The PDK used here is IHP SG13G2 with a modified .lib file: the timing, capacitance and power values were changed, while the .lef, .gds and wire RC files are unchanged. All results below are for the modified .lib, and differ from what the original PDK gives.

<file path="src/rtl/register_pkg.sv">
// Shared constants for the serial register link: FSM encoding and line levels.
package register_pkg;

  localparam logic [1:0] ST_IDLE = 2'd0;
  localparam logic [1:0] ST_DATA = 2'd1;
  localparam logic [1:0] ST_STOP = 2'd2;

  localparam logic LINE_IDLE = 1'b1;
  localparam logic START_BIT = 1'b0;

  typedef enum logic [1:0] {
    S_IDLE = ST_IDLE,
    S_DATA = ST_DATA,
    S_STOP = ST_STOP
  } rx_state_t;

endpackage

</file>
<file path="src/rtl/register_sipo_rx_frame_bit_counter.sv">
// Data-bit counter for one frame: synchronous clear, count enable and a
// terminal flag raised while the count sits at WIDTH-1 (last data bit).
module frame_bit_counter #(
  parameter int WIDTH = 4,
  parameter int CW    = (WIDTH > 2) ? $clog2(WIDTH) : 1
) (
  input  logic i_clk,
  input  logic i_rst,
  input  logic i_clr,
  input  logic i_en,
  output logic o_tc
);

  logic [CW-1:0] r_cnt;

  // Count data bits; clear wins over enable so a new frame always starts at 0.
  always_ff @(posedge i_clk or posedge i_rst) begin
    if (i_rst)      r_cnt <= '0;
    else if (i_clr) r_cnt <= '0;
    else if (i_en)  r_cnt <= r_cnt + 1'b1;
  end

  assign o_tc = (r_cnt == CW'(WIDTH - 1));

endmodule

</file>
<file path="src/rtl/register_sipo_rx.sv">
// Serial-in, parallel-out receiver: start bit, WIDTH data bits, stop bit,
// one bit per i_sin_en edge. Publishes the word only on a good stop bit.
module register_sipo_rx
  import register_pkg::*;
#(
  parameter int WIDTH     = 4,
  parameter int MSB_FIRST = 0
) (
  input  logic             i_clk,
  input  logic             i_rst,
  input  logic             i_sin,
  input  logic             i_sin_en,
  output logic [WIDTH-1:0] o_out,
  output logic             o_valid,
  output logic             o_frame_err,
  output logic             o_busy
);

  rx_state_t        r_state;
  rx_state_t        w_next;
  logic [WIDTH-1:0] r_shift;
  logic [WIDTH-1:0] w_shift_nxt;
  logic             w_clr;
  logic             w_cnt_en;
  logic             w_shift;
  logic             w_load;
  logic             w_ferr;
  logic             w_tc;

  // The counter stops at WIDTH-1 (the last data bit moves us to STOP instead),
  // so it never wraps inside a frame.
  frame_bit_counter #(.WIDTH(WIDTH)) u_cnt (
    .i_clk (i_clk),
    .i_rst (i_rst),
    .i_clr (w_clr),
    .i_en  (w_cnt_en),
    .o_tc  (w_tc)
  );

  // Bit order: LSB-first shifts in from the top so the first bit ends in [0];
  // MSB-first shifts in from the bottom so the first bit ends in [WIDTH-1].
  generate
    if (MSB_FIRST != 0) begin : g_msb
      assign w_shift_nxt = {r_shift[WIDTH-2:0], i_sin};
    end else begin : g_lsb
      assign w_shift_nxt = {i_sin, r_shift[WIDTH-1:1]};
    end
  endgenerate

  // FSM state register.
  always_ff @(posedge i_clk or posedge i_rst) begin
    if (i_rst) r_state <= S_IDLE;
    else       r_state <= w_next;
  end

  // Next state and per-edge strobes; nothing moves when i_sin_en is low.
  always_comb begin
    w_next   = r_state;
    w_clr    = 1'b0;
    w_cnt_en = 1'b0;
    w_shift  = 1'b0;
    w_load   = 1'b0;
    w_ferr   = 1'b0;
    case (r_state)
      S_IDLE: begin
        if (i_sin_en && (i_sin == START_BIT)) begin
          w_next = S_DATA;
          w_clr  = 1'b1;
        end
      end
      S_DATA: begin
        if (i_sin_en) begin
          w_shift = 1'b1;
          if (w_tc) w_next   = S_STOP;
          else      w_cnt_en = 1'b1;
        end
      end
      S_STOP: begin
        if (i_sin_en) begin
          if (i_sin == LINE_IDLE) w_load = 1'b1;
          else                    w_ferr = 1'b1;
          w_next = S_IDLE;
        end
      end
      default: w_next = S_IDLE;
    endcase
  end

  // Internal shift register; never visible on o_out mid-frame.
  always_ff @(posedge i_clk or posedge i_rst) begin
    if (i_rst)        r_shift <= '0;
    else if (w_shift) r_shift <= w_shift_nxt;
  end

  // Registered outputs: word held between frames, one-cycle status pulses.
  always_ff @(posedge i_clk or posedge i_rst) begin
    if (i_rst) begin
      o_out       <= '0;
      o_valid     <= 1'b0;
      o_frame_err <= 1'b0;
      o_busy      <= 1'b0;
    end else begin
      if (w_load) o_out <= r_shift;
      o_valid     <= w_load;
      o_frame_err <= w_ferr;
      o_busy      <= (w_next != S_IDLE);
    end
  end

endmodule

</file>
<file path="config.mk">
export PLATFORM = ihp-sg13g2
export DESIGN_NAME = register_sipo_rx
export DESIGN_NICKNAME = d
export VERILOG_FILES = /design/src/rtl/register_pkg.sv /design/src/rtl/register_sipo_rx_frame_bit_counter.sv /design/src/rtl/register_sipo_rx.sv
export SDC_FILE = /design/constraint.sdc
export NUM_CORES = 1
export LEC_CHECK = 0
export BUFFER_PORTS_ARGS = -buffer_cell sg13g2_buf_2
export CORE_AREA = 20 20 83 86
export CTS_CLUSTER_DIAMETER = 80
export DETAILED_ROUTE_END_ITERATION = 8
export DIE_AREA = 0 0 103 106
export HOLD_SLACK_MARGIN = 0.06
export LIB_FILES = /design/modified/sg13g2_stdcell_typ_1p20V_25C.lib
export PLACE_DENSITY_LB_ADDON = 0.1
export RECOVER_POWER = 25
export SLEW_MARGIN = 20
export SYNTH_ARGS = -nofsm -noshare
export SYNTH_HDL_FRONTEND = slang
export SYNTH_SLANG_ARGS = --single-unit
</file>
<file path="constraint.sdc">
create_clock -name i_clk -period 1.3 [get_ports i_clk]
set_clock_uncertainty 0.2 [all_clocks]
set_input_delay 0.26 -clock i_clk [delete_from_list [all_inputs] [get_ports i_clk]]
set_output_delay 0.26 -clock i_clk [all_outputs]
set_load 0.005 [all_outputs]
</file>
<file path="ihp-sg13g2_excerpts/config.mk">
# Excerpt of ihp-sg13g2/config.mk
# The design's config.mk overrides what is set with ?=.
export DONT_USE_CELLS += \
sg13g2_lgcp_1 \
sg13g2_sighold \
sg13g2_slgcp_1 \
sg13g2_dfrbp_2
export IO_PLACER_V ?= Metal2
export IO_PLACER_H ?= Metal3
export CORE_MARGIN ?= 17.5
export PLACE_DENSITY ?= 0.65
export MIN_ROUTING_LAYER    ?= Metal2
export MAX_ROUTING_LAYER    ?= Metal5
</file>
<file path="ihp-sg13g2_excerpts/tech.lef">
# Excerpt of ihp-sg13g2/lef/sg13g2_tech.lef
LAYER Metal2
  TYPE ROUTING ;
  DIRECTION VERTICAL ;
  PITCH 0.48 ;
  WIDTH 0.20 ;
END Metal2
LAYER Metal3
  TYPE ROUTING ;
  DIRECTION HORIZONTAL ;
  PITCH 0.42 ;
  WIDTH 0.20 ;
END Metal3
LAYER Metal4
  TYPE ROUTING ;
  DIRECTION VERTICAL ;
  PITCH 0.48 ;
  WIDTH 0.20 ;
END Metal4
LAYER Metal5
  TYPE ROUTING ;
  DIRECTION HORIZONTAL ;
  PITCH 0.42 ;
  WIDTH 0.20 ;
END Metal5
# Excerpt of ihp-sg13g2/lef/sg13g2_stdcell.lef
SITE CoreSite
  CLASS CORE ;
  SIZE 0.48 BY 3.78 ;
END CoreSite
</file>
<file path="ihp-sg13g2_excerpts/setRC.tcl">
# Excerpt of ihp-sg13g2/setRC.tcl
# kohm/um and pF/um, for estimates until the routed wires are extracted.
set_layer_rc -layer Metal2 -resistance 2.53519E-03 -capacitance 1.69121E-04
set_layer_rc -layer Metal3 -resistance 1.54329E-03 -capacitance 1.82832E-04
set_layer_rc -layer Metal4 -resistance 6.31424E-04 -capacitance 1.66454E-04
set_layer_rc -layer Metal5 -resistance 6.84051E-04 -capacitance 8.57431E-05
set_wire_rc -signal -resistance 2.07259E-03 -capacitance 1.73072E-04
set_wire_rc -clock -resistance 2.48603E-03 -capacitance 1.44812E-04
</file>
<file path="ihp-sg13g2_excerpts/modified/cells.lib">
/* modified .lib: these are not the original PDK's values */
/* Excerpt of the modified library that the flow read. It holds, for a selection of cell families,
   the type with the most instances after synthesis of the first run. Some cells of the worst setup
   path after layout of the first run are included. Delay tables are given for some arcs of that
   path, cut to the rows and columns near its slews and loads. Of an arc's conditions, only those
   that set its delay on the path are kept. Further tables are examples, with their first few index
   points only. Other cells, attributes and tables are omitted. */
/* /design/modified/sg13g2_stdcell_typ_1p20V_25C.lib (modified) */
library (sg13g2_stdcell_typ_1p20V_25C) {
  delay_model : table_lookup;
  capacitive_load_unit (1,pf);
  leakage_power_unit : "1pW";
  time_unit : "1ns";
  voltage_unit : "1V";
  nom_voltage : 1.2;
  power_lut_template (POWER_7x7ds1) {
    variable_1 : input_transition_time;
    variable_2 : total_output_net_capacitance;
  }
  lu_table_template (TIMING_DELAY_7x7ds1) {
    variable_1 : input_net_transition;
    variable_2 : total_output_net_capacitance;
  }
  power_lut_template (passive_POWER_7x1ds1) {
    variable_1 : input_transition_time;
  }
  cell (sg13g2_a21oi_1) {
    area : 9.072;
    cell_leakage_power : 50.3699;
    pin (Y) {
      direction : "output";
      function : "!((A1*A2)+B1)";
      timing () {
        related_pin : "A1";
        timing_sense : negative_unate;
        timing_type : combinational;
        cell_rise (TIMING_DELAY_7x7ds1) {
          index_1 ("0.0186, 0.0966, 0.174");
          index_2 ("0.001, 0.0234, 0.039");
          values ( \
            "0.0567613, 0.216231, 0.325171", \
            "0.0879038, 0.255506, 0.364959", \
            "0.104951, 0.288527, 0.399373" \
          );
        }
      }
    }
    pin (A1) {
      direction : "input";
      capacitance : 0.00232072;
      rise_capacitance : 0.00229916;
      fall_capacitance : 0.00234228;
    }
    pin (A2) {
      direction : "input";
      capacitance : 0.00234811;
      rise_capacitance : 0.00238378;
      fall_capacitance : 0.00231243;
    }
    pin (B1) {
      direction : "input";
      capacitance : 0.00221628;
      rise_capacitance : 0.00227058;
      fall_capacitance : 0.002162;
    }
  }
  cell (sg13g2_and3_1) {
    area : 12.7008;
    cell_leakage_power : 63.0647;
    pin (X) {
      direction : "output";
      function : "(A*B*C)";
      timing () {
        related_pin : "C";
        timing_sense : positive_unate;
        timing_type : combinational;
        cell_rise (TIMING_DELAY_7x7ds1) {
          index_1 ("0.0186, 0.0966, 0.174");
          index_2 ("0.001, 0.0234, 0.039, 0.0648");
          values ( \
            "0.0926694, 0.160492, 0.200187, 0.264712", \
            "0.1188, 0.18721, 0.226817, 0.291414", \
            "0.137501, 0.207223, 0.247057, 0.311711" \
          );
        }
      }
    }
    pin (A) {
      direction : "input";
      capacitance : 0.00228215;
      rise_capacitance : 0.00227574;
      fall_capacitance : 0.00228855;
    }
    pin (B) {
      direction : "input";
      capacitance : 0.00226297;
      rise_capacitance : 0.00230088;
      fall_capacitance : 0.00222506;
    }
    pin (C) {
      direction : "input";
      capacitance : 0.00227023;
      rise_capacitance : 0.00231895;
      fall_capacitance : 0.00222151;
    }
  }
  cell (sg13g2_buf_8) {
    area : 23.5872;
    cell_leakage_power : 471.029;
    pin (X) {
      direction : "output";
      function : "A";
      timing () {
        related_pin : "A";
        timing_sense : positive_unate;
        timing_type : combinational;
        cell_rise (TIMING_DELAY_7x7ds1) {
          index_1 ("0.0186, 0.0966");
          index_2 ("0.001, 0.1872");
          values ( \
            "0.0575465, 0.132572", \
            "0.0964889, 0.172726" \
          );
        }
      }
    }
    pin (A) {
      direction : "input";
      capacitance : 0.00882275;
      rise_capacitance : 0.00897012;
      fall_capacitance : 0.0086754;
    }
  }
  cell (sg13g2_dfrbpq_1) {
    area : 48.9888;
    cell_leakage_power : 229.732;
    pin (Q) {
      direction : "output";
      function : "IQ";
    }
    pin (CLK) {
      direction : "input";
      capacitance : 0.00210496;
      rise_capacitance : 0.00225671;
      fall_capacitance : 0.00192791;
      internal_power () {
        rise_power (passive_POWER_7x1ds1) {
          index_1 ("0.0186, 0.0966, 0.174");
          values ( \
            "0.00994212, 0.00959445, 0.00961821" \
          );
        }
      }
    }
    pin (D) {
      direction : "input";
      capacitance : 0.00107891;
      rise_capacitance : 0.00107124;
      fall_capacitance : 0.00108659;
    }
    pin (RESET_B) {
      direction : "input";
      capacitance : 0.00386586;
      rise_capacitance : 0.00387341;
      fall_capacitance : 0.00385957;
    }
    ff (IQ,IQN) {
      clear : "RESET_B'";
      clocked_on : "CLK";
      next_state : "D";
    }
  }
  cell (sg13g2_dfrbpq_2) {
    area : 50.8032;
    pin (Q) {
      direction : "output";
      function : "IQ";
      timing () {
        related_pin : "CLK";
        timing_sense : non_unate;
        timing_type : rising_edge;
        cell_rise (TIMING_DELAY_7x7ds1) {
          index_1 ("0.0186, 0.0966");
          index_2 ("0.001, 0.0468");
          values ( \
            "0.252893, 0.36126", \
            "0.309592, 0.417945" \
          );
        }
      }
    }
    pin (CLK) {
      direction : "input";
      capacitance : 0.00211209;
      rise_capacitance : 0.00226409;
      fall_capacitance : 0.00193474;
    }
    pin (D) {
      direction : "input";
      capacitance : 0.00108169;
      rise_capacitance : 0.00107413;
      fall_capacitance : 0.00108926;
    }
    pin (RESET_B) {
      direction : "input";
      capacitance : 0.00389935;
      rise_capacitance : 0.00390722;
      fall_capacitance : 0.00389279;
    }
    ff (IQ,IQN) {
      clear : "RESET_B'";
      clocked_on : "CLK";
      next_state : "D";
    }
  }
  cell (sg13g2_inv_1) {
    area : 5.4432;
    cell_leakage_power : 47.2524;
    pin (Y) {
      direction : "output";
      function : "!(A)";
      timing () {
        related_pin : "A";
        timing_sense : negative_unate;
        timing_type : combinational;
        cell_rise (TIMING_DELAY_7x7ds1) {
          index_1 ("0.0186, 0.0966, 0.174");
          index_2 ("0.001, 0.0234, 0.039");
          values ( \
            "0.0211816, 0.0874438, 0.131981", \
            "0.0410284, 0.1312, 0.177512", \
            "0.0509431, 0.165861, 0.217574" \
          );
        }
      }
    }
    pin (A) {
      direction : "input";
      capacitance : 0.00237998;
      rise_capacitance : 0.00242294;
      fall_capacitance : 0.00233704;
    }
  }
  cell (sg13g2_mux2_1) {
    area : 18.144;
    cell_leakage_power : 169.974;
    pin (X) {
      direction : "output";
      function : "(!S*A0)+(S*A1)";
      timing () {
        related_pin : "S";
        timing_sense : negative_unate;
        timing_type : combinational;
        when : "(A0 * !A1)";
        cell_fall (TIMING_DELAY_7x7ds1) {
          index_1 ("0.0966, 0.174");
          index_2 ("0.001, 0.0234, 0.039");
          values ( \
            "0.163392, 0.226097, 0.260534", \
            "0.183603, 0.246195, 0.280773" \
          );
        }
      }
      internal_power () {
        related_pin : "S";
        rise_power (POWER_7x7ds1) {
          index_1 ("0.0186, 0.0966, 0.174");
          index_2 ("0.001, 0.0234");
          values ( \
            "0.0104383, 0.010876", \
            "0.0103332, 0.0107487", \
            "0.0102974, 0.0106314" \
          );
        }
      }
    }
    pin (A0) {
      direction : "input";
      capacitance : 0.00208541;
      rise_capacitance : 0.00211726;
      fall_capacitance : 0.00205356;
    }
    pin (A1) {
      direction : "input";
      capacitance : 0.00216346;
      rise_capacitance : 0.00219518;
      fall_capacitance : 0.00213174;
    }
    pin (S) {
      direction : "input";
      capacitance : 0.00378773;
      rise_capacitance : 0.00382244;
      fall_capacitance : 0.00375302;
    }
  }
  cell (sg13g2_nand2_1) {
    area : 7.2576;
    cell_leakage_power : 38.9979;
    pin (Y) {
      direction : "output";
      function : "!(A*B)";
      timing () {
        related_pin : "A";
        timing_sense : negative_unate;
        timing_type : combinational;
        cell_rise (TIMING_DELAY_7x7ds1) {
          index_1 ("0.0186, 0.0966");
          index_2 ("0.001, 0.0234");
          values ( \
            "0.0209006, 0.0799115", \
            "0.0402092, 0.119152" \
          );
        }
      }
    }
    pin (A) {
      direction : "input";
      capacitance : 0.0024819;
      rise_capacitance : 0.00251777;
      fall_capacitance : 0.00244603;
    }
    pin (B) {
      direction : "input";
      capacitance : 0.00256118;
      rise_capacitance : 0.00266259;
      fall_capacitance : 0.00245977;
    }
  }
  cell (sg13g2_nor2b_2) {
    area : 12.7008;
    pin (Y) {
      direction : "output";
      function : "!(A+!B_N)";
      timing () {
        related_pin : "B_N";
        timing_sense : positive_unate;
        timing_type : combinational;
        cell_rise (TIMING_DELAY_7x7ds1) {
          index_1 ("0.0186, 0.0966, 0.174");
          index_2 ("0.001, 0.0468");
          values ( \
            "0.086413, 0.23538", \
            "0.128242, 0.27734", \
            "0.156013, 0.305983" \
          );
        }
      }
    }
    pin (A) {
      direction : "input";
      capacitance : 0.00504777;
      rise_capacitance : 0.0051869;
      fall_capacitance : 0.00490864;
    }
    pin (B_N) {
      direction : "input";
      capacitance : 0.00238562;
      rise_capacitance : 0.00242527;
      fall_capacitance : 0.00234597;
    }
  }
  cell (sg13g2_nor3_1) {
    area : 9.072;
    cell_leakage_power : 77.969;
    pin (Y) {
      direction : "output";
      function : "!(A+B+C)";
    }
    pin (A) {
      direction : "input";
      capacitance : 0.00267977;
      rise_capacitance : 0.00264342;
      fall_capacitance : 0.00271612;
    }
    pin (B) {
      direction : "input";
      capacitance : 0.00268981;
      rise_capacitance : 0.00268126;
      fall_capacitance : 0.00269837;
    }
    pin (C) {
      direction : "input";
      capacitance : 0.0025799;
      rise_capacitance : 0.0026488;
      fall_capacitance : 0.00251099;
    }
  }
  cell (sg13g2_o21ai_1) {
    area : 9.072;
    cell_leakage_power : 112.71;
    pin (Y) {
      direction : "output";
      function : "!((A1+A2)*B1)";
      timing () {
        related_pin : "A1";
        timing_sense : negative_unate;
        timing_type : combinational;
        cell_rise (TIMING_DELAY_7x7ds1) {
          index_1 ("0.0186, 0.0966, 0.174");
          index_2 ("0.001, 0.0234, 0.039");
          values ( \
            "0.0695152, 0.232572, 0.344223", \
            "0.0991622, 0.266273, 0.378219", \
            "0.118439, 0.295116, 0.407471" \
          );
        }
      }
      internal_power () {
        related_pin : "B1";
        rise_power (POWER_7x7ds1) {
          index_1 ("0.0186, 0.0966");
          index_2 ("0.001, 0.0234");
          values ( \
            "0.0019678, 0.00256453", \
            "0.00178959, 0.00229028" \
          );
        }
      }
    }
    pin (A1) {
      direction : "input";
      capacitance : 0.00354013;
      rise_capacitance : 0.00363739;
      fall_capacitance : 0.00344287;
    }
    pin (A2) {
      direction : "input";
      capacitance : 0.00350763;
      rise_capacitance : 0.00370392;
      fall_capacitance : 0.00331134;
    }
    pin (B1) {
      direction : "input";
      capacitance : 0.00337011;
      rise_capacitance : 0.0034646;
      fall_capacitance : 0.00327562;
    }
  }
}
</file>
The following results are with the modified .lib, not the original.
## The excerpt's cells in the synthesized netlist of the first run

Instances and area:

| library cell | count | area of all instances (µm²) |
|---|---|---|
| dfrbpq_1 | 15 | 734.8 |
| mux2_1 | 8 | 145.2 |
| inv_1 | 5 | 27.2 |
| o21ai_1 | 4 | 36.3 |
| a21oi_1 | 3 | 27.2 |
| and3_1 | 2 | 25.4 |
| nor3_1 | 2 | 18.1 |
| nand2_1 | 2 | 14.5 |
| buf_8 | 1 | 23.6 |
| nor2b_2 | 1 | 12.7 |
| other types (5) | 5 | 52.6 |
| total | 48 | 1117.6 |

## Worst setup path after layout of the first run, arc by arc

Extracted parasitics: loads include the wires, and delays are computed at the effective capacitance, not at the whole load.

| start of the path | value |
|---|---|
| path type | register to register |
| launch clock arrival | 0.1781 ns |

Arcs:

| library cell | pins | transitions | wire delay to the input (ns) | input slew (ns) | fanout | output load (pF) | cell delay (ns) | output arrival (ns) |
|---|---|---|---|---|---|---|---|---|
| dfrbpq_2 | CLK to Q | rise to rise | 0.0000 | 0.0412 | 5 | 0.0199 | 0.3138 | 0.4919 |
| nor2b_2 | B_N to Y | rise to rise | 0.0003 | 0.0795 | 3 | 0.0091 | 0.1453 | 0.6376 |
| and3_1 | C to X | rise to rise | 0.0000 | 0.0807 | 5 | 0.0279 | 0.1927 | 0.8303 |
| mux2_1 | S to X | rise to fall | 0.0009 | 0.1117 | 1 | 0.0026 | 0.1719 | 1.0031 |

| at the end point | value |
|---|---|
| data arrival time | 1.0032 ns |
| required time | 1.1096 ns |
| slack | 0.1065 ns |

The following results are with the modified .lib, not the original.
==> results of run 1 <==
## state kept, by name (all words and copies together), names as in the netlist
signal,flops
o_frame_err,1
o_valid,1
o_out,4
u_cnt.r_cnt,2
r_state,2
r_shift,4
o_busy,1
## worst paths after layout
kind / slack, ns / to / cells past startpoint
max in group asynchronous: 0.36 / r_shift[0] / 4
setup / recovery: 0.11 / o_out[3] / 3
hold reg to reg: 0.22 / r_shift[0] / 1
setup reg to reg: 0.11 / o_out[3] / 3
hold / removal: 0.08 / o_frame_err / 2
min in group asynchronous: 0.16 / u_cnt.r_cnt[0] / 2
## cell type report
type	instances	area, µm²	share of cell area
flip-flops and latches	15	737	0.583
multi-input cells	27	332	0.263
repair buffers	13	114	0.0905
clock buffers	6	52.6	0.0417
inverters	5	27.2	0.0216
## stage by stage
stage	power (mW)	instance area, µm²	hold slack (ns)	setup slack, ns
6_report	1.34	1260	0.0801	0.106
5_1_grt	1.41	1260	0.0667	0.0405
4_1_cts	1.36	1280	0.0774	0.0467
3_5_place_dp	1.14	1220	0.209	0.0748
3_3_place_gp	1.15	1220	0.208	0.0404
2_1_floorplan	1.03	1120	0.167	0.145
## worst max-delay path, stage by stage (launching register included)
cell	delay, ns
dfrbpq_2	0.31
nor2b_2	0.15
and3_1	0.19
mux2_1	0.17
## logic make-up (layout without fill, tap and decap cells)
family | count (synthesis) | after routing | share of synthesized area
buffers and inverters | 6 | 24 | 0.0455
DFF | 15 | 15 | 0.657
and+or+nand+nor | 11 | 11 | 0.101
AOI/OAI and AO/OA | 8 | 8 | 0.0665
muxes | 8 | 8 | 0.130
## Yosys cell counts
master	number	area, µm²
nor2b_2	1	12.7
o21ai_1	4	36.3
nand2_1	2	14.5
nand2_2	1	10.9
inv_1	5	27.2
nor2b_1	1	9.07
nand3b_1	1	12.7
dfrbpq_1	15	735
a22oi_1	1	10.8
nor3_1	2	18.1
buf_8	1	23.6
and3_1	2	25.4
mux2_1	8	145
nand2b_1	1	9.07
a21oi_1	3	27.2
## power by group
part	internal [mW]	switching (mW)
Sequential	0.784	0.0697
Combinational	0.190	0.0806
Clock	0.128	0.0841
## what timing repair did
| item | in CTS | in global routing |
|---|---|---|
| resized for setup | 0 | 1 |
| setup buffers | 0 | 0 |
| endpoints found under the setup margin | 0 | 4 |
| hold endpoints to repair | 0 | 0 |
| hold buffers | 0 | 0 |
## metal layers
layer   vias up  GRT usage  share of wire
Metal5        -          0              0
Metal4        0          0         0.0013
Metal3        2     0.0415           0.52
Metal2      168     0.0497           0.48
Metal1      211          -              -
==> flow_summary.json, run 1 <==
{
  "fin_tns_setup_ns": 0,
  "arrival_ns": 1.00,
  "syn_area_per_cell_um2": 23.3,
  "layout_common_cells": "buf_2 (16), dfrbpq_1 (14), mux2_1 (8), inv_1 (5), o21ai_1 (4)",
  "nets": 71,
  "first_pass_iters": 3,
  "clk_pin_slew_ns": 0.04,
  "critical_path_class": "flop to flop",
  "grt_pass1_vias": 426,
  "start_util": 0.296,
  "timing.final.crit_period_ns": 1.19,
  "first_iter_violations": 7,
  "viasPerCell": 5.77,
  "max_freq_mhz": 838,
  "io-pin-count": 11,
  "drv_slew": 0,
  "grt_use_total": 0.0225,
  "numCtsBuffers": 5,
  "antenna_found_initial": 0,
  "grt_pass1_wl_um": 2440,
  "io_buffer_count": 10,
  "core_um2": 3770,
  "period_share": 0.918,
  "drive_above_1_share": 0.288,
  "dieArea_um2": 10900,
  "syn-num-nets": 52,
  "cts_tree": "built",
  "yosys_warnings": 1,
  "clockBufferDepth": 2,
  "drc": 0,
  "drtAntennaViolNets": 0,
  "insertion_delay_ns": 0.18,
  "rsz0062_at_grt": "false",
  "synthesis.instances": 48,
  "die_w_um": 103,
  "ys_types": 15,
  "worstSetupEndpointType": "flop",
  "drv_fanout": 0,
  "gp_congestion": 0.471,
  "post_drt_wl_per_cell_um": 23.3,
  "synth_seq_cells": 15,
  "area_growth_pct": 13.0,
  "hold_violations": 0,
  "startpoint_type": "flop",
  "hold_start": "i_sin_en",
  "synth_area_um2": 1120,
  "setup_viol": 0,
  "peakVddDrop_mv": 3.44,
  "max_cap_violations": 0,
  "path_max_fanout": 5,
  "leakage_nw": 100,
  "grt_max_degree": 9,
  "grt-ovfl-total": 0,
  "hold_class": "input port to flop",
  "relSlewSlack": 0.921,
  "vias": 381,
  "worst_pin_slew_ns": 0.199,
  "taps": 0,
  "hpwl_um": 1170,
  "wl_um": 1540,
  "yosysSeqAreaShare": 0.657,
  "dpl.cell_count": 60,
  "diodes": 0,
  "crit_start": "r_state[1]",
  "postLayoutCoreUtil": 0.335,
  "outcome": "finished, final reports clean",
  "dr_wl_metal3_um": 793,
  "htree_levels": 2,
  "drt-metal2-wl_um": 742,
  "dr_wl_metal4_um": 2,
  "cts_sinks": 15,
  "cts_root_buf": "buf_2",
  "fillers": 244,
  "final_common_cell": "buf_2",
  "final_cells": 66,
  "rows": 16,
  "r2r_start": "r_state[1]",
  "pwr_density_cell_nw_per_um2": 1060,
  "required_ns": 1.11,
  "fp.dieH_um": 106
}
(Power assumes the default switching activity.)
==> inputs of run 2 (changes only) <==
--- a/config.mk
+++ b/config.mk
@@ -6,10 +6,11 @@
 export NUM_CORES = 1
 export LEC_CHECK = 0
 export BUFFER_PORTS_ARGS = -buffer_cell sg13g2_buf_2
-export CORE_AREA = 20 20 83 86
+export CORE_MARGIN = 20
+export CORE_UTILIZATION = 25
 export CTS_CLUSTER_DIAMETER = 80
+export CTS_CLUSTER_SIZE = 8
 export DETAILED_ROUTE_END_ITERATION = 8
-export DIE_AREA = 0 0 103 106
 export HOLD_SLACK_MARGIN = 0.06
 export LIB_FILES = /design/modified/sg13g2_stdcell_typ_1p20V_25C.lib
 export PLACE_DENSITY_LB_ADDON = 0.1
==> constraint.sdc (replaced) <==
create_clock -name i_clk -period 1.3 [get_ports i_clk]
set_clock_uncertainty 0.2 [all_clocks]
set_input_delay 0.195 -clock i_clk [delete_from_list [all_inputs] [get_ports i_clk]]
set_output_delay 0.195 -clock i_clk [all_outputs]
set_load 0.005 [all_outputs]
The following results are with the modified .lib, not the original.
==> flow_summary.json, run 2 (synthesis gave the netlist of run 1 again) <==
{
  "outcome": "finished, final reports clean",
  "holdWs_ns": 0.0706,
  "cts_resized": 0,
  "worstReg2RegEnd": "o_out[0]",
  "wl_um": 1640,
  "grt_pass1_wl_um": 2610,
  "rows": 16,
  "hold_path_end": "o_busy",
  "r2r_start": "r_state[1]",
  "cts_sinks": 15,
  "max_stage_delay_ns": 0.33,
  "stdcell_area_um2": 1280,
  "arrival_ns": 1.03,
  "hold_start": "i_sin_en",
  "setup_viol": 0,
  "fp.dieH_um": 107,
  "dp_slack_ns": 0.103,
  "diodes": 0,
  "path_cells": "nor2b_2 > and3_1 > mux2_1",
  "clk_pin_slew_ns": 0.04,
  "drtAntennaViolNets": 0,
  "leakage_nw": 107,
  "area_growth_pct": 14.9,
  "drv_slew": 0,
  "clockBufferDepth": 2,
  "core_um2": 4010,
  "critical_path_class": "flop to flop",
  "antenna_found_initial": 0,
  "drc": 0,
  "hold_violations": 0,
  "hpwl_um": 1210,
  "worstSetupEndpointType": "flop",
  "timing.final.crit_period_ns": 1.22,
  "reg_top3": "o_out x4, r_shift x4",
  "hold_class": "input port to flop",
  "grt_pass1_vias": 420,
  "multi_input_area_um2": 332,
  "viasPerCell": 5.73,
  "dieArea_um2": 11400,
  "start_util": 0.279,
  "r2r_setup_slack_ns": 0.08,
  "postLayoutCoreUtil": 0.321,
  "max_freq_mhz": 820,
  "peakVddDrop_mv": 4.02,
  "drive_above_1_share": 0.254,
  "io_buffer_count": 10,
  "slowest_stage": "dfrbpq_1",
  "first_iter_violations": 9,
  "path_max_fanout": 5,
  "worst-r2r-cell-count": 3,
  "fin_tns_setup_ns": 0,
  "numCtsBuffers": 5,
  "io-pin-count": 11,
  "drv_fanout": 0,
  "die_w_um": 107,
  "layout_common_cells": "buf_2 (15), dfrbpq_1 (15), mux2_1 (8), inv_1 (5), o21ai_1 (4)",
  "grt_use_total": 0.0238,
  "startpoint_type": "flop",
  "vias": 384,
  "post-cts-setup-buffer-count": 0,
  "grt_max_degree": 8,
  "max_cap_violations": 0,
  "holdPathStages": 4,
  "nets": 72,
  "rsz0062_at_grt": "false",
  "placed_cell_area_um2": 1200,
  "cts_root_buf": "buf_2",
  "fillers": 272,
  "taps": 0,
  "relSlewSlack": 0.923,
  "worst_slack_ns": 0.0804,
  "gp_congestion": 0.469,
  "regArea_um2": 735,
  "worst_pin_slew_ns": 0.192,
  "hold_buffers": 2,
  "required_ns": 1.11,
  "period_share": 0.938,
  "grt-ovfl-total": 0,
  "htree_levels": 2,
  "post_drt_wl_per_cell_um": 24.5,
  "first_pass_iters": 2,
  "cts_tree": "built",
  "insertion_delay_ns": 0.18,
  "pwr_density_cell_nw_per_um2": 1050
}
## run 2: cell count changes in the layout (fill, tap and decap cells not counted), sizes merged
cell         previous run  this run
dlygate4sd3             0         2
buf                    19        18
## run 2: worst max-delay path, delay by kind of cell (launching register included)
kind | cells | cell delay [ns]
DFF | 1 | 0.33
muxes | 1 | 0.17
and+or+nand+nor | 2 | 0.36
## run 2: how the worst max path moves through the flow
stage / start / cells after the start / to / slack (ns)
global placement: r_state[1] / 3 / o_out[0] / 0.12
floorplan: r_state[1] / 4 / o_out[1] / 0.14
finish: r_state[1] / 3 / o_out[0] / 0.08
global route: r_state[1] / 3 / o_out[0] / 0.04
detailed placement: r_state[1] / 3 / o_out[3] / 0.10
CTS: r_state[1] / 3 / o_out[0] / 0.08
## run 2: layer usage
metal | routed length, µm | share of wire | GRT usage
Metal2 | 874 | 0.53 | 0.0575
Metal3 | 769 | 0.47 | 0.0398
Metal4 | 0 | 0 | 0
Metal5 | 0 | 0 | 0
## run 2: final cells by class
type / instances / share of cell area
clock buffer: 6 / 0.0410
inverter: 5 / 0.0212
multi-input combinational: 27 / 0.258
sequential: 15 / 0.572
timing repair buffer: 14 / 0.107
## run 2: through the flow
stage | total power [mW] | instances
3_3_place_gp | 1.15 | 59
3_5_place_dp | 1.14 | 59
2_1_floorplan | 1.03 | 48
4_1_cts | 1.37 | 67
6_report | 1.35 | 67
5_1_grt | 1.42 | 67
## run 2: where the power goes
part / internal, mW / total, mW / switching (mW)
Sequential: 0.783 / 0.855 / 0.0726
Clock: 0.129 / 0.217 / 0.0887
Combinational: 0.193 / 0.280 / 0.0869
==> inputs of run 3 (changes only) <==
--- a/config.mk
+++ b/config.mk
@@ -5,12 +5,12 @@
 export SDC_FILE = /design/constraint.sdc
 export NUM_CORES = 1
 export LEC_CHECK = 0
-export BUFFER_PORTS_ARGS = -buffer_cell sg13g2_buf_2
-export CORE_MARGIN = 20
-export CORE_UTILIZATION = 25
+export CORE_AREA = 18 18 81 84
 export CTS_CLUSTER_DIAMETER = 80
 export CTS_CLUSTER_SIZE = 8
 export DETAILED_ROUTE_END_ITERATION = 8
+export DIE_AREA = 0 0 99 102
+export DONT_BUFFER_PORTS = 1
 export HOLD_SLACK_MARGIN = 0.06
 export LIB_FILES = /design/modified/sg13g2_stdcell_typ_1p20V_25C.lib
 export PLACE_DENSITY_LB_ADDON = 0.1
The following results are with the modified .lib, not the original.
==> flow_summary.json, run 3 (synthesis gave the netlist of run 1 again) <==
{
  "drv_slew": 0,
  "critical_path_class": "flop to flop",
  "hold_path_end": "u_cnt.r_cnt[0]",
  "viasPerCell": 6.52,
  "layout_common_cells": "dfrbpq_1 (15), mux2_1 (8), inv_1 (5), buf_2 (5), o21ai_1 (4)",
  "io-pin-count": 11,
  "startpoint_type": "flop",
  "dieArea_um2": 10100,
  "worst_pin_slew_ns": 0.190,
  "worstSetupEndpointType": "flop",
  "drc": 0,
  "r2r_setup_slack_ns": 0.06,
  "drv_fanout": 0,
  "grt_use_total": 0.0281,
  "internal-power_mw": 1.06,
  "switching_share": 0.184,
  "drtAntennaViolNets": 0,
  "grt_pass1_vias": 408,
  "max_freq_mhz": 809,
  "vias": 365,
  "period_share": 0.951,
  "share_comb_of_total_power": 0.167,
  "nets": 61,
  "diodes": 0,
  "cts_root_buf": "buf_2",
  "hpwl_um": 1320,
  "area_growth_pct": 6.17,
  "core_um2": 4010,
  "switchingPower_mw": 0.238,
  "numCtsBuffers": 5,
  "path_max_fanout": 5,
  "start_util": 0.279,
  "hold_class": "input port to flop",
  "htree_levels": 2,
  "taps": 0,
  "fp.dieH_um": 102,
  "drt-metal2-wl_um": 952,
  "final_common_cell": "dfrbpq_1",
  "hold_start": "i_sin_en",
  "pwr-share-seq": 0.670,
  "insertion_delay_ns": 0.18,
  "power_mw": 1.29,
  "first_iter_violations": 10,
  "setup_viol": 0,
  "final_cells": 56,
  "dpl.cell_count": 48,
  "gp_congestion": 0.457,
  "arrival_ns": 1.04,
  "reg_top3": "o_out x4, r_shift x4",
  "relSlewSlack": 0.924,
  "io_buffer_count": 0,
  "post-cts-setup-buffer-count": 0,
  "dr_wl_metal3_um": 702,
  "cts_sinks": 15,
  "antenna_found_initial": 0,
  "worstReg2RegEnd": "o_out[0]",
  "grt_pass1_wl_um": 2790,
  "cts_tree": "built",
  "leakage_nw": 112,
  "required_ns": 1.11,
  "drive_above_1_share": 0.125,
  "pwr-share-clk": 0.163,
  "post_drt_wl_per_cell_um": 30.0,
  "outcome": "finished, final reports clean",
  "wl_um": 1680,
  "fin_tns_setup_ns": 0,
  "die_w_um": 99,
  "first_pass_iters": 3,
  "grt-ovfl-total": 0,
  "rsz0062_at_grt": "false",
  "holdPathStages": 2,
  "pwr_density_cell_nw_per_um2": 1090,
  "hold_violations": 0,
  "rows": 17,
  "timing.final.crit_period_ns": 1.24,
  "clockBufferDepth": 2,
  "dr_wl_metal4_um": 26,
  "r2r_start": "r_state[1]",
  "grt_max_degree": 9,
  "max_cap_violations": 0,
  "clk_pin_slew_ns": 0.04,
  "worst-r2r-cell-count": 3,
  "peakVddDrop_mv": 3.64
}
[run 3: cell type report]
| class | count | area, µm² |
|---|---|---|
| fillers | 258 | 2820 |
| flip-flops and latches | 15 | 735 |
| clock buffers | 6 | 52.6 |
| repair buffers | 3 | 39.9 |
| inverters | 5 | 27.2 |
| multi-input cells | 27 | 332 |
[run 3: metrics by stage]
step                      area (µm²)  setup WS [ns]   util  hold WS, ns
after floorplan                 1120          0.145      -        0.102
after global placement          1100          0.131  0.275        0.113
after detailed placement        1100         0.0749  0.275        0.114
after CTS                       1190         0.0584  0.296       0.0986
after global routing            1190        0.00564  0.296       0.0919
final                           1190         0.0642  0.296        0.117
[run 3: critical path, cell delays in order, from the launching register on]
cell      delay (ns)
dfrbpq_1        0.34
nor2b_2         0.18
and3_1          0.18
mux2_1          0.17
[run 3: metal layers]
metal | vias to the layer above | track usage | part of all wire
Metal1 | 193 | - | -
Metal2 | 162 | 0.0748 | 0.57
Metal3 | 10 | 0.0409 | 0.42
Metal4 | 0 | 0 | 0.015
Metal5 | - | 0 | 0
[run 3: power groups by stage]
stage | clock [mW] | combinational (mW) | sequential [mW]
after floorplan | 0 | 0.186 | 0.843
after global placement | 0 | 0.205 | 0.873
after detailed placement | 0 | 0.210 | 0.884
after CTS | 0.218 | 0.219 | 0.877
after global routing | 0.241 | 0.242 | 0.892
final | 0.211 | 0.216 | 0.867
[run 3: worst max path at each step]
stage,start,end
CTS,r_state[1],o_out[0]
floorplan,r_state[1],o_out[1]
global route,r_state[1],o_out[2]
global placement,r_state[1],o_out[1]
finish,r_state[1],o_out[0]
detailed placement,r_state[1],o_out[0]
[run 3: timing repair]
action,in CTS,in global routing
gates resized for setup,0,0
hold endpoints to repair,8,0
hold buffers,2,0
